===== config.mk =====
export PLATFORM = asap7
export DESIGN_NAME = uart_fifo_core
export DESIGN_NICKNAME = d
export VERILOG_FILES = /design/src/rtl/uart_fifo_core.sv
export SDC_FILE = /design/constraint.sdc
export NUM_CORES = 1
export LEC_CHECK = 0
export BUFFER_PORTS_ARGS = -buffer_cell BUFx2_ASAP7_75t_R
export CORE_UTILIZATION = 56
export CORNER = WC
export DETAILED_ROUTE_END_ITERATION = 8
export PLACE_DENSITY = 0.79
export REMOVE_ABC_BUFFERS = 1
export SYNTH_ARGS = -nofsm -noshare
export SYNTH_HDL_FRONTEND = slang
export SYNTH_SLANG_ARGS = --single-unit

===== constraint.sdc =====
# times in ps, capacitances in fF
create_clock -name clk -period 635 [get_ports clk]
set_input_delay 95.25 -clock clk [delete_from_list [all_inputs] [get_ports clk]]
set_output_delay 95.25 -clock clk [all_outputs]
set_load 2 [all_outputs]

===== src/rtl/uart_fifo_core.sv =====
// UART core with TX/RX FIFOs, shared oversample tick, runtime-selectable framing.
// Latency: TX frame starts on the second tick after push; RX entry is pushed at mid first stop bit.
// Backpressure: tx_ready drops when the TX FIFO is full; a frame arriving at a full RX FIFO is dropped and flagged.
module uart_fifo_core #(
    parameter int DIV_W    = 16,
    parameter int OVS      = 16,
    parameter int TX_DEPTH = 4,
    parameter int RX_DEPTH = 4
) (
    input  logic             clk,
    input  logic             rst_n,
    input  logic [DIV_W-1:0] baud_div,
    input  logic [4:0]       cfg,
    input  logic [7:0]       tx_data,
    input  logic             tx_valid,
    output logic             tx_ready,
    output logic             tx_busy,
    output logic             tx_sn,
    input  logic             rx_sn,
    output logic [7:0]       rx_data,
    output logic             rx_perr,
    output logic             rx_ferr,
    output logic             rx_valid,
    input  logic             rx_ready,
    output logic             rx_overrun,
    input  logic             err_clr
);
    localparam int CW  = $clog2(OVS);
    localparam int TAW = $clog2(TX_DEPTH);
    localparam int RAW = $clog2(RX_DEPTH);
    localparam logic [CW-1:0] LAST = CW'(OVS - 1);
    localparam logic [CW-1:0] HALF = CW'(OVS / 2 - 1);

    typedef struct packed {
        logic       stop_sel;
        logic       parity_en;
        logic       parity_even;
        logic [1:0] data_len;
    } cfg_t;

    typedef struct packed {
        logic       ferr;
        logic       perr;
        logic [7:0] data;
    } rx_ent_t;

    typedef enum logic [2:0] {IDLE, START, DATA, PARITY, STOP} state_t;

    function automatic logic [7:0] mask_data(input logic [1:0] len, input logic [7:0] d);
        return d & (8'hFF >> (2'd3 - len));
    endfunction

    function automatic logic par_bit(input logic even, input logic [7:0] d);
        return (^d) ^ ~even;
    endfunction

    function automatic logic [2:0] last_idx(input logic [1:0] len);
        return {1'b0, len} + 3'd4;
    endfunction

    cfg_t cfg_in;
    assign cfg_in = cfg_t'(cfg);

    logic [DIV_W-1:0] div_cnt;
    logic             tick;
    assign tick = (div_cnt >= baud_div);

    // TX FIFO: extra pointer bit separates full from empty
    logic [7:0]   tx_mem [TX_DEPTH];
    logic [TAW:0] tx_wp, tx_rp;
    logic         tx_empty, tx_full, tx_push, tx_pop;
    logic [7:0]   tx_head;
    assign tx_empty = (tx_wp == tx_rp);
    assign tx_full  = ((tx_wp ^ tx_rp) == {1'b1, {TAW{1'b0}}});
    assign tx_head  = tx_mem[tx_rp[TAW-1:0]];
    assign tx_ready = !tx_full;
    assign tx_push  = tx_valid && !tx_full;

    rx_ent_t      rx_mem [RX_DEPTH];
    logic [RAW:0] rx_wp, rx_rp;
    logic         rx_empty, rx_full, rx_push, rx_pop, rx_done, ov_set;
    rx_ent_t      rx_head, rx_wdat;
    assign rx_empty = (rx_wp == rx_rp);
    assign rx_full  = ((rx_wp ^ rx_rp) == {1'b1, {RAW{1'b0}}});
    assign rx_head  = rx_mem[rx_rp[RAW-1:0]];
    assign rx_valid = !rx_empty;
    assign rx_pop   = rx_valid && rx_ready;
    assign rx_push  = rx_done && (!rx_full || rx_pop);
    assign ov_set   = rx_done && rx_full && !rx_pop;
    assign rx_data  = rx_empty ? 8'h00 : rx_head.data;
    assign rx_perr  = !rx_empty && rx_head.perr;
    assign rx_ferr  = !rx_empty && rx_head.ferr;

    state_t          tx_st, tx_st_nxt;
    logic [CW-1:0]   tx_cnt, tx_cnt_nxt;
    logic [2:0]      tx_bit, tx_bit_nxt;
    logic            tx_stop, tx_stop_nxt, tx_ld, tx_ld_nxt, tx_bit_end;
    logic [7:0]      tx_shr, tx_shr_nxt;
    cfg_t            tx_cfg, tx_cfg_nxt;

    always_comb begin
        tx_st_nxt   = tx_st;
        tx_cnt_nxt  = tx_cnt;
        tx_bit_nxt  = tx_bit;
        tx_stop_nxt = tx_stop;
        tx_ld_nxt   = tx_ld;
        tx_shr_nxt  = tx_shr;
        tx_cfg_nxt  = tx_cfg;
        tx_pop      = 1'b0;
        tx_bit_end  = tick && (tx_cnt == LAST);
        if (tick && tx_st != IDLE)
            tx_cnt_nxt = tx_bit_end ? '0 : tx_cnt + CW'(1);
        case (tx_st)
            IDLE: begin
                if (tx_ld) begin
                    if (tick) begin
                        tx_st_nxt  = START;
                        tx_ld_nxt  = 1'b0;
                        tx_cnt_nxt = '0;
                    end
                end else if (!tx_empty) begin
                    tx_pop     = 1'b1;
                    tx_ld_nxt  = 1'b1;
                    tx_cfg_nxt = cfg_in;
                    tx_shr_nxt = mask_data(cfg_in.data_len, tx_head);
                end
            end
            START: if (tx_bit_end) begin
                tx_st_nxt  = DATA;
                tx_bit_nxt = '0;
            end
            DATA: if (tx_bit_end) begin
                if (tx_bit == last_idx(tx_cfg.data_len)) begin
                    tx_st_nxt   = tx_cfg.parity_en ? PARITY : STOP;
                    tx_stop_nxt = 1'b0;
                end else begin
                    tx_bit_nxt = tx_bit + 3'd1;
                end
            end
            PARITY: if (tx_bit_end) begin
                tx_st_nxt   = STOP;
                tx_stop_nxt = 1'b0;
            end
            STOP: if (tx_bit_end) begin
                if (tx_stop != tx_cfg.stop_sel) begin
                    tx_stop_nxt = 1'b1;
                end else if (!tx_empty) begin
                    // chain the next frame straight off the last stop bit
                    tx_pop     = 1'b1;
                    tx_st_nxt  = START;
                    tx_cfg_nxt = cfg_in;
                    tx_shr_nxt = mask_data(cfg_in.data_len, tx_head);
                end else begin
                    tx_st_nxt = IDLE;
                end
            end
            default: tx_st_nxt = IDLE;
        endcase
    end

    always_comb begin
        case (tx_st)
            START:   tx_sn = 1'b0;
            DATA:    tx_sn = tx_shr[tx_bit];
            PARITY:  tx_sn = par_bit(tx_cfg.parity_even, tx_shr);
            default: tx_sn = 1'b1;
        endcase
    end
    assign tx_busy = (tx_st != IDLE) || tx_ld || !tx_empty;

    logic [1:0]    rx_sync;
    logic          rxs;
    state_t        rx_st, rx_st_nxt;
    logic [CW-1:0] rx_cnt, rx_cnt_nxt;
    logic [2:0]    rx_bit, rx_bit_nxt;
    logic [7:0]    rx_shr, rx_shr_nxt;
    logic          rx_pe, rx_pe_nxt, rx_pen, rx_pen_nxt, rx_peven, rx_peven_nxt, rx_samp;
    logic [1:0]    rx_len, rx_len_nxt;
    assign rxs = rx_sync[1];
    assign rx_wdat = '{ferr: ~rxs, perr: rx_pe, data: rx_shr};

    always_comb begin
        rx_st_nxt    = rx_st;
        rx_cnt_nxt   = rx_cnt;
        rx_bit_nxt   = rx_bit;
        rx_shr_nxt   = rx_shr;
        rx_pe_nxt    = rx_pe;
        rx_pen_nxt   = rx_pen;
        rx_peven_nxt = rx_peven;
        rx_len_nxt   = rx_len;
        rx_done      = 1'b0;
        rx_samp      = tick && (rx_cnt == LAST);
        if (tick && rx_st != IDLE)
            rx_cnt_nxt = rx_samp ? '0 : rx_cnt + CW'(1);
        case (rx_st)
            IDLE: if (!rxs) begin
                rx_st_nxt    = START;
                rx_cnt_nxt   = '0;
                rx_shr_nxt   = '0;
                rx_pe_nxt    = 1'b0;
                rx_pen_nxt   = cfg_in.parity_en;
                rx_peven_nxt = cfg_in.parity_even;
                rx_len_nxt   = cfg_in.data_len;
            end
            START: if (tick && rx_cnt == HALF) begin
                rx_cnt_nxt = '0;
                rx_bit_nxt = '0;
                rx_st_nxt  = rxs ? IDLE : DATA;
            end
            DATA: if (rx_samp) begin
                rx_shr_nxt[rx_bit] = rxs;
                if (rx_bit == last_idx(rx_len))
                    rx_st_nxt = rx_pen ? PARITY : STOP;
                else
                    rx_bit_nxt = rx_bit + 3'd1;
            end
            PARITY: if (rx_samp) begin
                rx_pe_nxt = rxs ^ par_bit(rx_peven, rx_shr);
                rx_st_nxt = STOP;
            end
            STOP: if (rx_samp) begin
                rx_done   = 1'b1;
                rx_st_nxt = IDLE;
            end
            default: rx_st_nxt = IDLE;
        endcase
    end

    always_ff @(posedge clk or negedge rst_n) begin
        if (!rst_n) begin
            div_cnt    <= '0;
            tx_wp      <= '0;
            tx_rp      <= '0;
            rx_wp      <= '0;
            rx_rp      <= '0;
            tx_st      <= IDLE;
            tx_cnt     <= '0;
            tx_bit     <= '0;
            tx_stop    <= 1'b0;
            tx_ld      <= 1'b0;
            tx_shr     <= '0;
            tx_cfg     <= '0;
            rx_sync    <= 2'b11;
            rx_st      <= IDLE;
            rx_cnt     <= '0;
            rx_bit     <= '0;
            rx_shr     <= '0;
            rx_pe      <= 1'b0;
            rx_pen     <= 1'b0;
            rx_peven   <= 1'b0;
            rx_len     <= '0;
            rx_overrun <= 1'b0;
        end else begin
            div_cnt    <= tick ? '0 : div_cnt + DIV_W'(1);
            if (tx_push) tx_wp <= tx_wp + (TAW+1)'(1);
            if (tx_pop)  tx_rp <= tx_rp + (TAW+1)'(1);
            if (rx_push) rx_wp <= rx_wp + (RAW+1)'(1);
            if (rx_pop)  rx_rp <= rx_rp + (RAW+1)'(1);
            tx_st      <= tx_st_nxt;
            tx_cnt     <= tx_cnt_nxt;
            tx_bit     <= tx_bit_nxt;
            tx_stop    <= tx_stop_nxt;
            tx_ld      <= tx_ld_nxt;
            tx_shr     <= tx_shr_nxt;
            tx_cfg     <= tx_cfg_nxt;
            rx_sync    <= {rx_sync[0], rx_sn};
            rx_st      <= rx_st_nxt;
            rx_cnt     <= rx_cnt_nxt;
            rx_bit     <= rx_bit_nxt;
            rx_shr     <= rx_shr_nxt;
            rx_pe      <= rx_pe_nxt;
            rx_pen     <= rx_pen_nxt;
            rx_peven   <= rx_peven_nxt;
            rx_len     <= rx_len_nxt;
            if (ov_set)
                rx_overrun <= 1'b1;
            else if (err_clr)
                rx_overrun <= 1'b0;
        end
    end

    always_ff @(posedge clk) begin
        if (tx_push) tx_mem[tx_wp[TAW-1:0]] <= tx_data;
        if (rx_push) rx_mem[rx_wp[RAW-1:0]] <= rx_wdat;
    end
endmodule


==> impl_metrics.ini, run 1 <==
[outcome]
outcome = finished, violations left
violations = negative setup slack

[routing]
wl_m4_um = 129
ant_nets = 0
wirelength_um = 1890
dr.pass1.iters = 4
dr_wl_m3_um = 988
vias = 7696
drc = 0
drt-m2-wl_um = 737
top_layer = M5
post_drt_wl_per_cell_um = 1.66
drt_iter0_markers = 212
vias_per_cell = 6.75

[die]
dieWidth_um = 16.6
die-area_um2 = 275
core-area_um2 = 208
die_h_um = 16.6
start_util_pct = 57.3
num_rows = 53
pin_count = 50

[worst_setup_path]
required_ps = 540
crit_arrival_ps = 574
cp_slowest_cell = DFFASRHQNx1
path_class = flip-flop to output port
max_stage_delay_ps = 106
path_buf_inv = 2
path_max_fanout = 2
end_kind = output port
critical_path.most_common_cell = XNOR2x2
path_cells = XNOR2x2 -> XNOR2x2 -> XNOR2x2 -> XNOR2x2 -> OR3x1 -> OA211x2 -> INVx2 -> BUFx6f
cp-start-kind = flip-flop
cp_top_family = XOR/XNOR gates

[power]
power_switching_mw = 0.360
combPwrFrac_pct = 44.6
peakVddDrop_uv = 2650
seqPwrFrac_pct = 34.7
power_mw = 1.06
internal-power_mw = 0.694
p_sw_share_pct = 34.1
power_density_nw_per_um2 = 7800
power_leakage_nw = 1470
clkPwrFrac_pct = 20.7

[clock_tree]
cts_max_level = 4
cts_max_path_buffers = 2
clkLatencyLatePin_ps = 125
clkTransAtPathRegs_ps = 25
cts-root-buf = BUFx4
cts_made_buffers = 17
clock-sinks = 151
cts_tree = done

[sta]
hold_ws_ps = 6.50
fin_ws_ps = -34.0
fin_crit_sh_pct = 105
slew_violations = 0
setup_viol = 1
rsz0062_at_grt = true
finClkSkew_ps = 8.55
period_minus_slack_ps = 669
worst_slew_pin_slew_ps = 234
hold_viol_final = 0
max_freq_ghz = 1.49
slew_headroom_pct = 26.9
tns_ps = -34.0

[synthesis]
postSynthCellCount = 885
syn_area_per_cell_um2 = 0.135
ys_ff_latch = 151
synth-main-ff-cell = DFFASRHQNx1
netlist_area_um2 = 119
synth_top_area_share_pct = 25.1
yosysMostFrequentCell = NAND2x1
synth_top_area_cell = DFFASRHQNx1
async_flop_share_pct = 52.3
synth_cell_types = 32
synthTopCellsByArea = DFFASRHQNx1 25%, DFFHQNx1 18%, NAND2x1 8.3%, OA21x2 7.5%, AO21x1 5.5%
ys_seq_area_share_pct = 42.8
synth_commonest_cells = 113 x NAND2x1, 91 x INVx1, 88 x OA21x2
yosys_warnings = 1

[global_routing]
grt_pass1_wl_um = 3210
gr-total-overflow = 0
grt_max_degree = 43
gr-usage-all-layers_pct = 8.57
grt_pass1_vias = 7331

[final_layout]
fillers = 1056
final_area_um2 = 135
nets = 1056
fin_cells = 1140
layout-drive-gt1-share_pct = 33.8
area_delta_synth_final_pct = 13.6
n_antenna_cell = 0
fin_util_pct = 65.1

[placed_design]
routabilityCongestion = 0.552
post_dp_cell_area_um2 = 128
place_hpwl_um = 1320
pre_cts_slack_ps = 11.6
dp.cells = 1098
numPortBuffers = 49

[worst_hold_path]
hold_class = input pin to flip-flop

[flow_run]
drv_cap = 0
==> worst paths after layout <==
path | start | to | slack, ps | cells after the start
max | tx_shr[7] | tx_sn | -34 | 8
min | cfg[2] | rx_peven | 6 | 2
max reg2reg | div_cnt[11] | rx_bit[1] | 27 | 9
min reg2reg | rx_sync[0] | rx_sync[1] | 62 | 1
max in group asynchronous | rst_n | rx_cnt[2] | 440 | 3
min in group asynchronous | rst_n | tx_wp[0] | 17 | 2
==> what timing repair did <==
action,in CTS,in global routing
endpoints found under the hold margin,14,2
gates cloned,0,0
pin swaps,1,1
gates resized for setup,1,2
hold buffers,4,2
endpoints found under the setup margin,1,1
setup buffers,4,0
==> cell usage in the layout (no fill, tap or decap), types with 2 or more instances in the layout <==
cell type	count
OAI21x1	18
XNOR2x1	2
OA21x2	88
INVx3	2
OR3x1	29
AND4x1	4
BUFx2	76
BUFx3	4
OA211x2	38
CKINVDCx5p33	3
TIEHIx1	79
BUFx10	19
DFFHQNx1	72
OA22x2	4
NAND2x1	113
AOI21x1	6
BUFx6f	7
OR2x2	18
OR4x1	11
INVx1	90
OR5x1	11
AND3x1	30
INVx6	4
NOR2x1	59
AO21x1	75
MAJx2	5
OAI22x1	4
XOR2x2	13
AND2x2	22
DFFASRHQNx1	79
XNOR2x2	38
==> registers in the layout, summed over array words and instances, names as in the netlist <==
name / cells
div_cnt: 16
rx_bit: 3
rx_cnt: 4
rx_len: 2
rx_mem: 40
rx_overrun: 1
rx_pe: 1
rx_pen: 1
rx_peven: 1
rx_rp: 3
rx_shr: 8
rx_st: 3
rx_sync: 2
rx_wp: 3
tx_bit: 3
tx_cfg: 5
tx_cnt: 4
tx_ld: 1
tx_mem: 32
tx_rp: 3
tx_shr: 8
tx_st: 3
tx_stop: 1
tx_wp: 3
==> power groups by stage <==
stage                     Sequential (mW)  Clock [mW]  Combinational, mW
after detailed placement            0.373           0              0.462
after CTS                           0.366       0.221              0.470
after floorplan                     0.386           0              0.381
after global placement              0.372           0              0.458
final                               0.366       0.219              0.471
after global routing                0.372       0.228              0.496
==> cell families after synthesis <==
group	after synthesis	share of synthesized area, %
other	1	0.0367
flip-flops	151	42.8
AND/OR/NAND/NOR	299	22.5
buffers and inverters	140	6.53
AO/OA/AOI/OAI	236	20.5
adder cells (fa/ha/maj)	5	0.551
XOR/XNOR	53	7.16
==> layer usage <==
layer / vias up / track usage, %
M1: 3130 / -
M2: 4241 / 19.3
M3: 282 / 17.9
M4: 43 / 2.25
M5: 0 / 2.18
M6: 0 / 0
M7: - / 0
==> area by class of cell <==
type	count	area, um^2	share of cell area [%]
Clock buffer	21	4.42	3.26
Tap cell	106	3.09	2.28
Multi-Input combinational cell	593	60.4	44.6
Inverter	91	3.99	2.95
Tie cell	79	3.46	2.55
Timing Repair Buffer	88	7.03	5.19
Clock inverter	11	2.03	1.50
Sequential cell	151	50.9	37.6
No activity file was read; power rests on OpenSTA's default activity.
==> run 2, diff against run 1 <==
BUFFER_PORTS_ARGS = -buffer_cell BUFx4_ASAP7_75t_R   (was -buffer_cell BUFx2_ASAP7_75t_R)
==> impl_metrics.ini, run 2 (same netlist as run 1, synthesis figures left out) <==
[outcome]
outcome = finished, violations left
violations = negative setup slack

[die]
pin_count = 50
num_rows = 53
start_util_pct = 57.3
dieWidth_um = 16.6
core-area_um2 = 208
die_h_um = 16.6
die-area_um2 = 275

[power]
power_density_nw_per_um2 = 7810
peakVddDrop_uv = 3040
power_mw = 1.07
power_leakage_nw = 1510

[routing]
wirelength_um = 1880
wl_m4_um = 119
post_drt_wl_per_cell_um = 1.65
ant_nets = 0
dr.pass1.iters = 3
dr_wl_m3_um = 984
drt-m2-wl_um = 747
vias_per_cell = 6.76
drc = 0
vias = 7706
drt_iter0_markers = 110

[sta]
slew_headroom_pct = 26.3
max_freq_ghz = 1.51
hold_ws_ps = 5.74
tns_ps = -28.7
fin_crit_sh_pct = 105
rsz0062_at_grt = true
period_minus_slack_ps = 664
hold_viol_final = 0
finClkSkew_ps = 8.96
setup_viol = 1
fin_ws_ps = -28.7
worst_slew_pin_slew_ps = 236
slew_violations = 0

[global_routing]
gr-usage-all-layers_pct = 8.63
grt_pass1_vias = 7286
grt_pass1_wl_um = 3220
grt_max_degree = 52
gr-total-overflow = 0

[placed_design]
pre_cts_slack_ps = -1.84
routabilityCongestion = 0.545
numPortBuffers = 49
place_hpwl_um = 1320
post_dp_cell_area_um2 = 130

[worst_setup_path]
cp-start-kind = flip-flop
path_class = flip-flop to output port
required_ps = 540
end_kind = output port
crit_arrival_ps = 568
critical_path.most_common_cell = XNOR2x2
path_max_fanout = 2
path_buf_inv = 2
cp_slowest_cell = DFFASRHQNx1
cp_top_family = XOR/XNOR gates
path_cells = XNOR2x2 -> XNOR2x2 -> XNOR2x2 -> XNOR2x2 -> OR3x1 -> OA211x2 -> INVx2 -> BUFx6f
max_stage_delay_ps = 104

[final_layout]
largest_register_ffs = 40
mostFrequentLayoutCells = 113 x NAND2x1, 90 x INVx1, 88 x OA21x2
final_common_cell = NAND2x1
final_area_um2 = 137
layout-drive-gt1-share_pct = 33.8
area_delta_synth_final_pct = 15.2
n_antenna_cell = 0
nets = 1056

[clock_tree]
clkTransAtPathRegs_ps = 26
clock-sinks = 151
cts_max_path_buffers = 2
clkLatencyLatePin_ps = 125
cts_tree = done
cts-root-buf = BUFx4
cts_made_buffers = 17
cts_max_level = 4

[worst_hold_path]
hold_class = input pin to asynchronous set/reset pin

[flow_run]
drv_cap = 0
## run 2: changes by cell type in the layout (fill, tap and decap cells not counted), moves of 2 or more
cell    change
BUFx10      -3
BUFx2      -46
BUFx3       -2
BUFx4      +48
INVx5       +2
## run 2: area by class of cell
| cell class | instances | area [um^2] |
|---|---|---|
| tie | 79 | 3.46 |
| multi-input combinational | 593 | 60.4 |
| timing repair buffer | 88 | 8.40 |
| sequential | 151 | 50.9 |
| clock buffer | 19 | 4.24 |
| tap | 106 | 3.09 |
| inverter | 91 | 3.99 |
| fill | 1098 | 70.6 |
| clock inverter | 13 | 2.71 |
## run 2: worst paths after layout
| check | startpoint | to | slack, ps | cells past startpoint |
|---|---|---|---|---|
| min in group clk | err_clr | rx_overrun | 10 | 3 |
| max in group asynchronous | rst_n | rx_wp[1] | 464 | 2 |
| max | tx_shr[7] | tx_sn | -29 | 8 |
| min reg2reg | rx_sync[0] | rx_sync[1] | 67 | 1 |
| min | rst_n | tx_wp[1] | 6 | 1 |
| max reg2reg | div_cnt[11] | rx_wp[2] | 14 | 8 |
## run 2: worst reg2reg max path, delay by kind of cell, from the launching register on
| family | cells | stage delay [ps] |
|---|---|---|
| AO/OA/AOI/OAI | 1 | 51 |
| XOR/XNOR | 2 | 103 |
| buffers and inverters | 1 | 47 |
| flip-flops | 1 | 105 |
| AND/OR/NAND/NOR | 4 | 281 |
## run 2: metrics by stage
step / cells / utilization [%]
3_3_place_gp: 1101 / 62.4
6_report: 1140 / 66.0
3_5_place_dp: 1101 / 62.4
2_1_floorplan: 914 / -
4_1_cts: 1139 / 66.0
5_1_grt: 1140 / 66.0
## run 2: repair_timing
action	4_1_cts	5_1_grt
gates cloned	0	0
endpoints found under the hold margin	2	1
pin swaps	6	4
hold buffers	2	1
gates resized for setup	3	1
setup buffers	4	0
setup endpoints to repair	1	11
## run 2: per-layer routing
metal / vias to the layer above / part of all wire [%] / GRT usage, %
M1: 3129 / - / -
M2: 4251 / 40 / 19.4
M3: 289 / 52 / 18.3
M4: 37 / 6.3 / 2.21
M5: 0 / 1.6 / 1.97
M6: 0 / 0 / 0
M7: - / 0 / 0
## run 2: where the power goes
| part | internal, mW | switching, mW | total [mW] |
|---|---|---|---|
| clock | 0.124 | 0.0994 | 0.223 |
| sequential | 0.303 | 0.0620 | 0.365 |
| combinational | 0.278 | 0.204 | 0.483 |
| total | 0.704 | 0.365 | 1.07 |
==> run 3, diff against run 2 <==
CORE_ASPECT_RATIO = 0.8   (was not set)
clock period = 540 ps   (was 635 ps; I/O delays follow)
==> impl_metrics.ini, run 3 (same netlist as run 1, synthesis figures left out) <==
[worst_setup_path]
path_class = flip-flop to output port
end_kind = output port
crit_start = tx_shr[7]
path_max_fanout = 2
max_stage_delay_ps = 98
reg2reg_from = div_cnt[11]
cp_slowest_cell = DFFASRHQNx1
cp-start-kind = flip-flop
reg2reg_slack_ps = -77
path_cells = XNOR2x2 -> XNOR2x2 -> XNOR2x2 -> XNOR2x2 -> OR3x1 -> OA211x2 -> INVx2 -> BUFx6f
crit_arrival_ps = 560
critical_path.most_common_cell = XNOR2x2
required_ps = 459

[power]
p_sw_share_pct = 33.2
seqPwrFrac_pct = 30.6
combPwrFrac_pct = 48.5
clkPwrFrac_pct = 20.9
power_leakage_nw = 1790
power_switching_mw = 0.458
internal-power_mw = 0.917
peakVddDrop_uv = 4550
power_density_nw_per_um2 = 9240

[worst_hold_path]
hold_class = input pin to asynchronous set/reset pin

[final_layout]
area_delta_synth_final_pct = 25.1
final_common_cell = INVx1
n_antenna_cell = 0
layout-drive-gt1-share_pct = 42.7
nets = 1145
mostFrequentLayoutCells = 89 x INVx1, 88 x OA21x2, 79 x DFFASRHQNx1, 79 x TIEHIx1
largest_register_ffs = 40

[global_routing]
grt_pass1_vias = 7517
grt_pass1_wl_um = 3510
gr-total-overflow = 0
grt_max_degree = 60
gr-usage-all-layers_pct = 9.55

[sta]
period_minus_slack_ps = 641
hold_viol_final = 0
worst_slew_pin_slew_ps = 228
slew_violations = 0
max_freq_ghz = 1.56
tns_ps = -5033
fin_crit_sh_pct = 119
rsz0062_at_grt = true
fin_ws_ps = -101
hold_ws_ps = 17.2
finClkSkew_ps = 9.11
setup_viol = 97
slew_headroom_pct = 28.9

[die]
num_rows = 48
die_h_um = 15.0
pin_count = 50
dieWidth_um = 18.3
die-area_um2 = 275
core-area_um2 = 211
start_util_pct = 56.6

[routing]
dr.pass1.iters = 4
drc = 0
vias = 8347
wirelength_um = 2250
post_drt_wl_per_cell_um = 1.85
ant_nets = 0
drt_iter0_markers = 181
vias_per_cell = 6.85

[clock_tree]
cts_max_path_buffers = 2
clock-sinks = 151
cts_tree = done
cts_made_buffers = 17
clkLatencyLatePin_ps = 125
cts-root-buf = BUFx4
cts_max_level = 4
clkTransAtPathRegs_ps = 26

[placed_design]
place_hpwl_um = 1390
numPortBuffers = 49
pre_cts_slack_ps = -63.6
routabilityCongestion = 0.573

[flow_run]
drv_cap = 0

[outcome]
violations = negative setup slack
outcome = finished, violations left
-- run 3: cell types whose count changed in the layout (fill, tap and decap cells not counted), sizes merged --
cell / before / now
BUF: 107 / 199
CKINVDC: 6 / 2
AND2: 23 / 24
-- run 3: path summary, 6_finish.rpt --
| check | end | depth (start not counted) |
|---|---|---|
| min in group clk | rx_overrun | 4 |
| max in group asynchronous | tx_shr[2] | 3 |
| worst min register to register | rx_sync[1] | 1 |
| worst min-delay path | div_cnt[10] | 2 |
| worst max register to register | rx_mem[2][9] | 9 |
| worst max-delay path | tx_sn | 8 |
-- run 3: worst max-delay path, delay by kind of cell, from the launching register on --
kind | cells | cell delay, ps
AOI/OAI and AO/OA | 1 | 57
DFF | 1 | 98
xor gates and xnor gates | 4 | 202
and+or+nand+nor | 1 | 40
buffers and inverters | 2 | 38
-- run 3: power by group through the flow --
stage	Clock (mW)	Sequential (mW)	Combinational (mW)
2_1_floorplan	0	0.454	0.448
3_3_place_gp	0	0.427	0.582
3_5_place_dp	0	0.428	0.587
4_1_cts	0.289	0.420	0.619
5_1_grt	0.298	0.427	0.699
6_report	0.288	0.421	0.668
-- run 3: layer usage --
metal | part of all wire, % | global-route usage (%) | routed length (um) | vias up
M7 | 0 | 0 | 0 | -
M6 | 0 | 0 | 0 | 0
M5 | 1.4 | 1.58 | 32 | 0
M4 | 10 | 2.52 | 224 | 42
M3 | 50 | 19.3 | 1120 | 453
M2 | 39 | 23.0 | 871 | 4545
M1 | - | - | - | 3307
-- run 3: area by class of cell --
cell class              count  area, um^2
repair buffers            176        18.0
clock buffers              23        5.29
tie cells                  79        3.46
multi-input cells         594        63.0
flip-flops and latches    151        50.9
well taps                  96        2.80
clock inverters             9        1.49
fillers                   990        61.6
inverters                  91        4.02
-- run 3: per-stage QoR --
| stage | area, um^2 | total power, mW | std cells | util [%] |
|---|---|---|---|---|
| 2_1_floorplan | 119 | 0.901 | 914 | - |
| 5_1_grt | 149 | 1.42 | 1219 | 70.7 |
| 3_3_place_gp | 133 | 1.01 | 1133 | 62.9 |
| 6_report | 149 | 1.38 | 1219 | 70.7 |
| 3_5_place_dp | 133 | 1.02 | 1133 | 62.9 |
| 4_1_cts | 144 | 1.33 | 1199 | 68.6 |
-- run 3: timing repair --
item	in CTS	in global routing
hold buffers	11	8
setup buffers	14	10
pin swaps	42	38
cloned	10	5
setup endpoints to repair	99	108
hold endpoints to repair	16	23
gates resized for setup	64	77
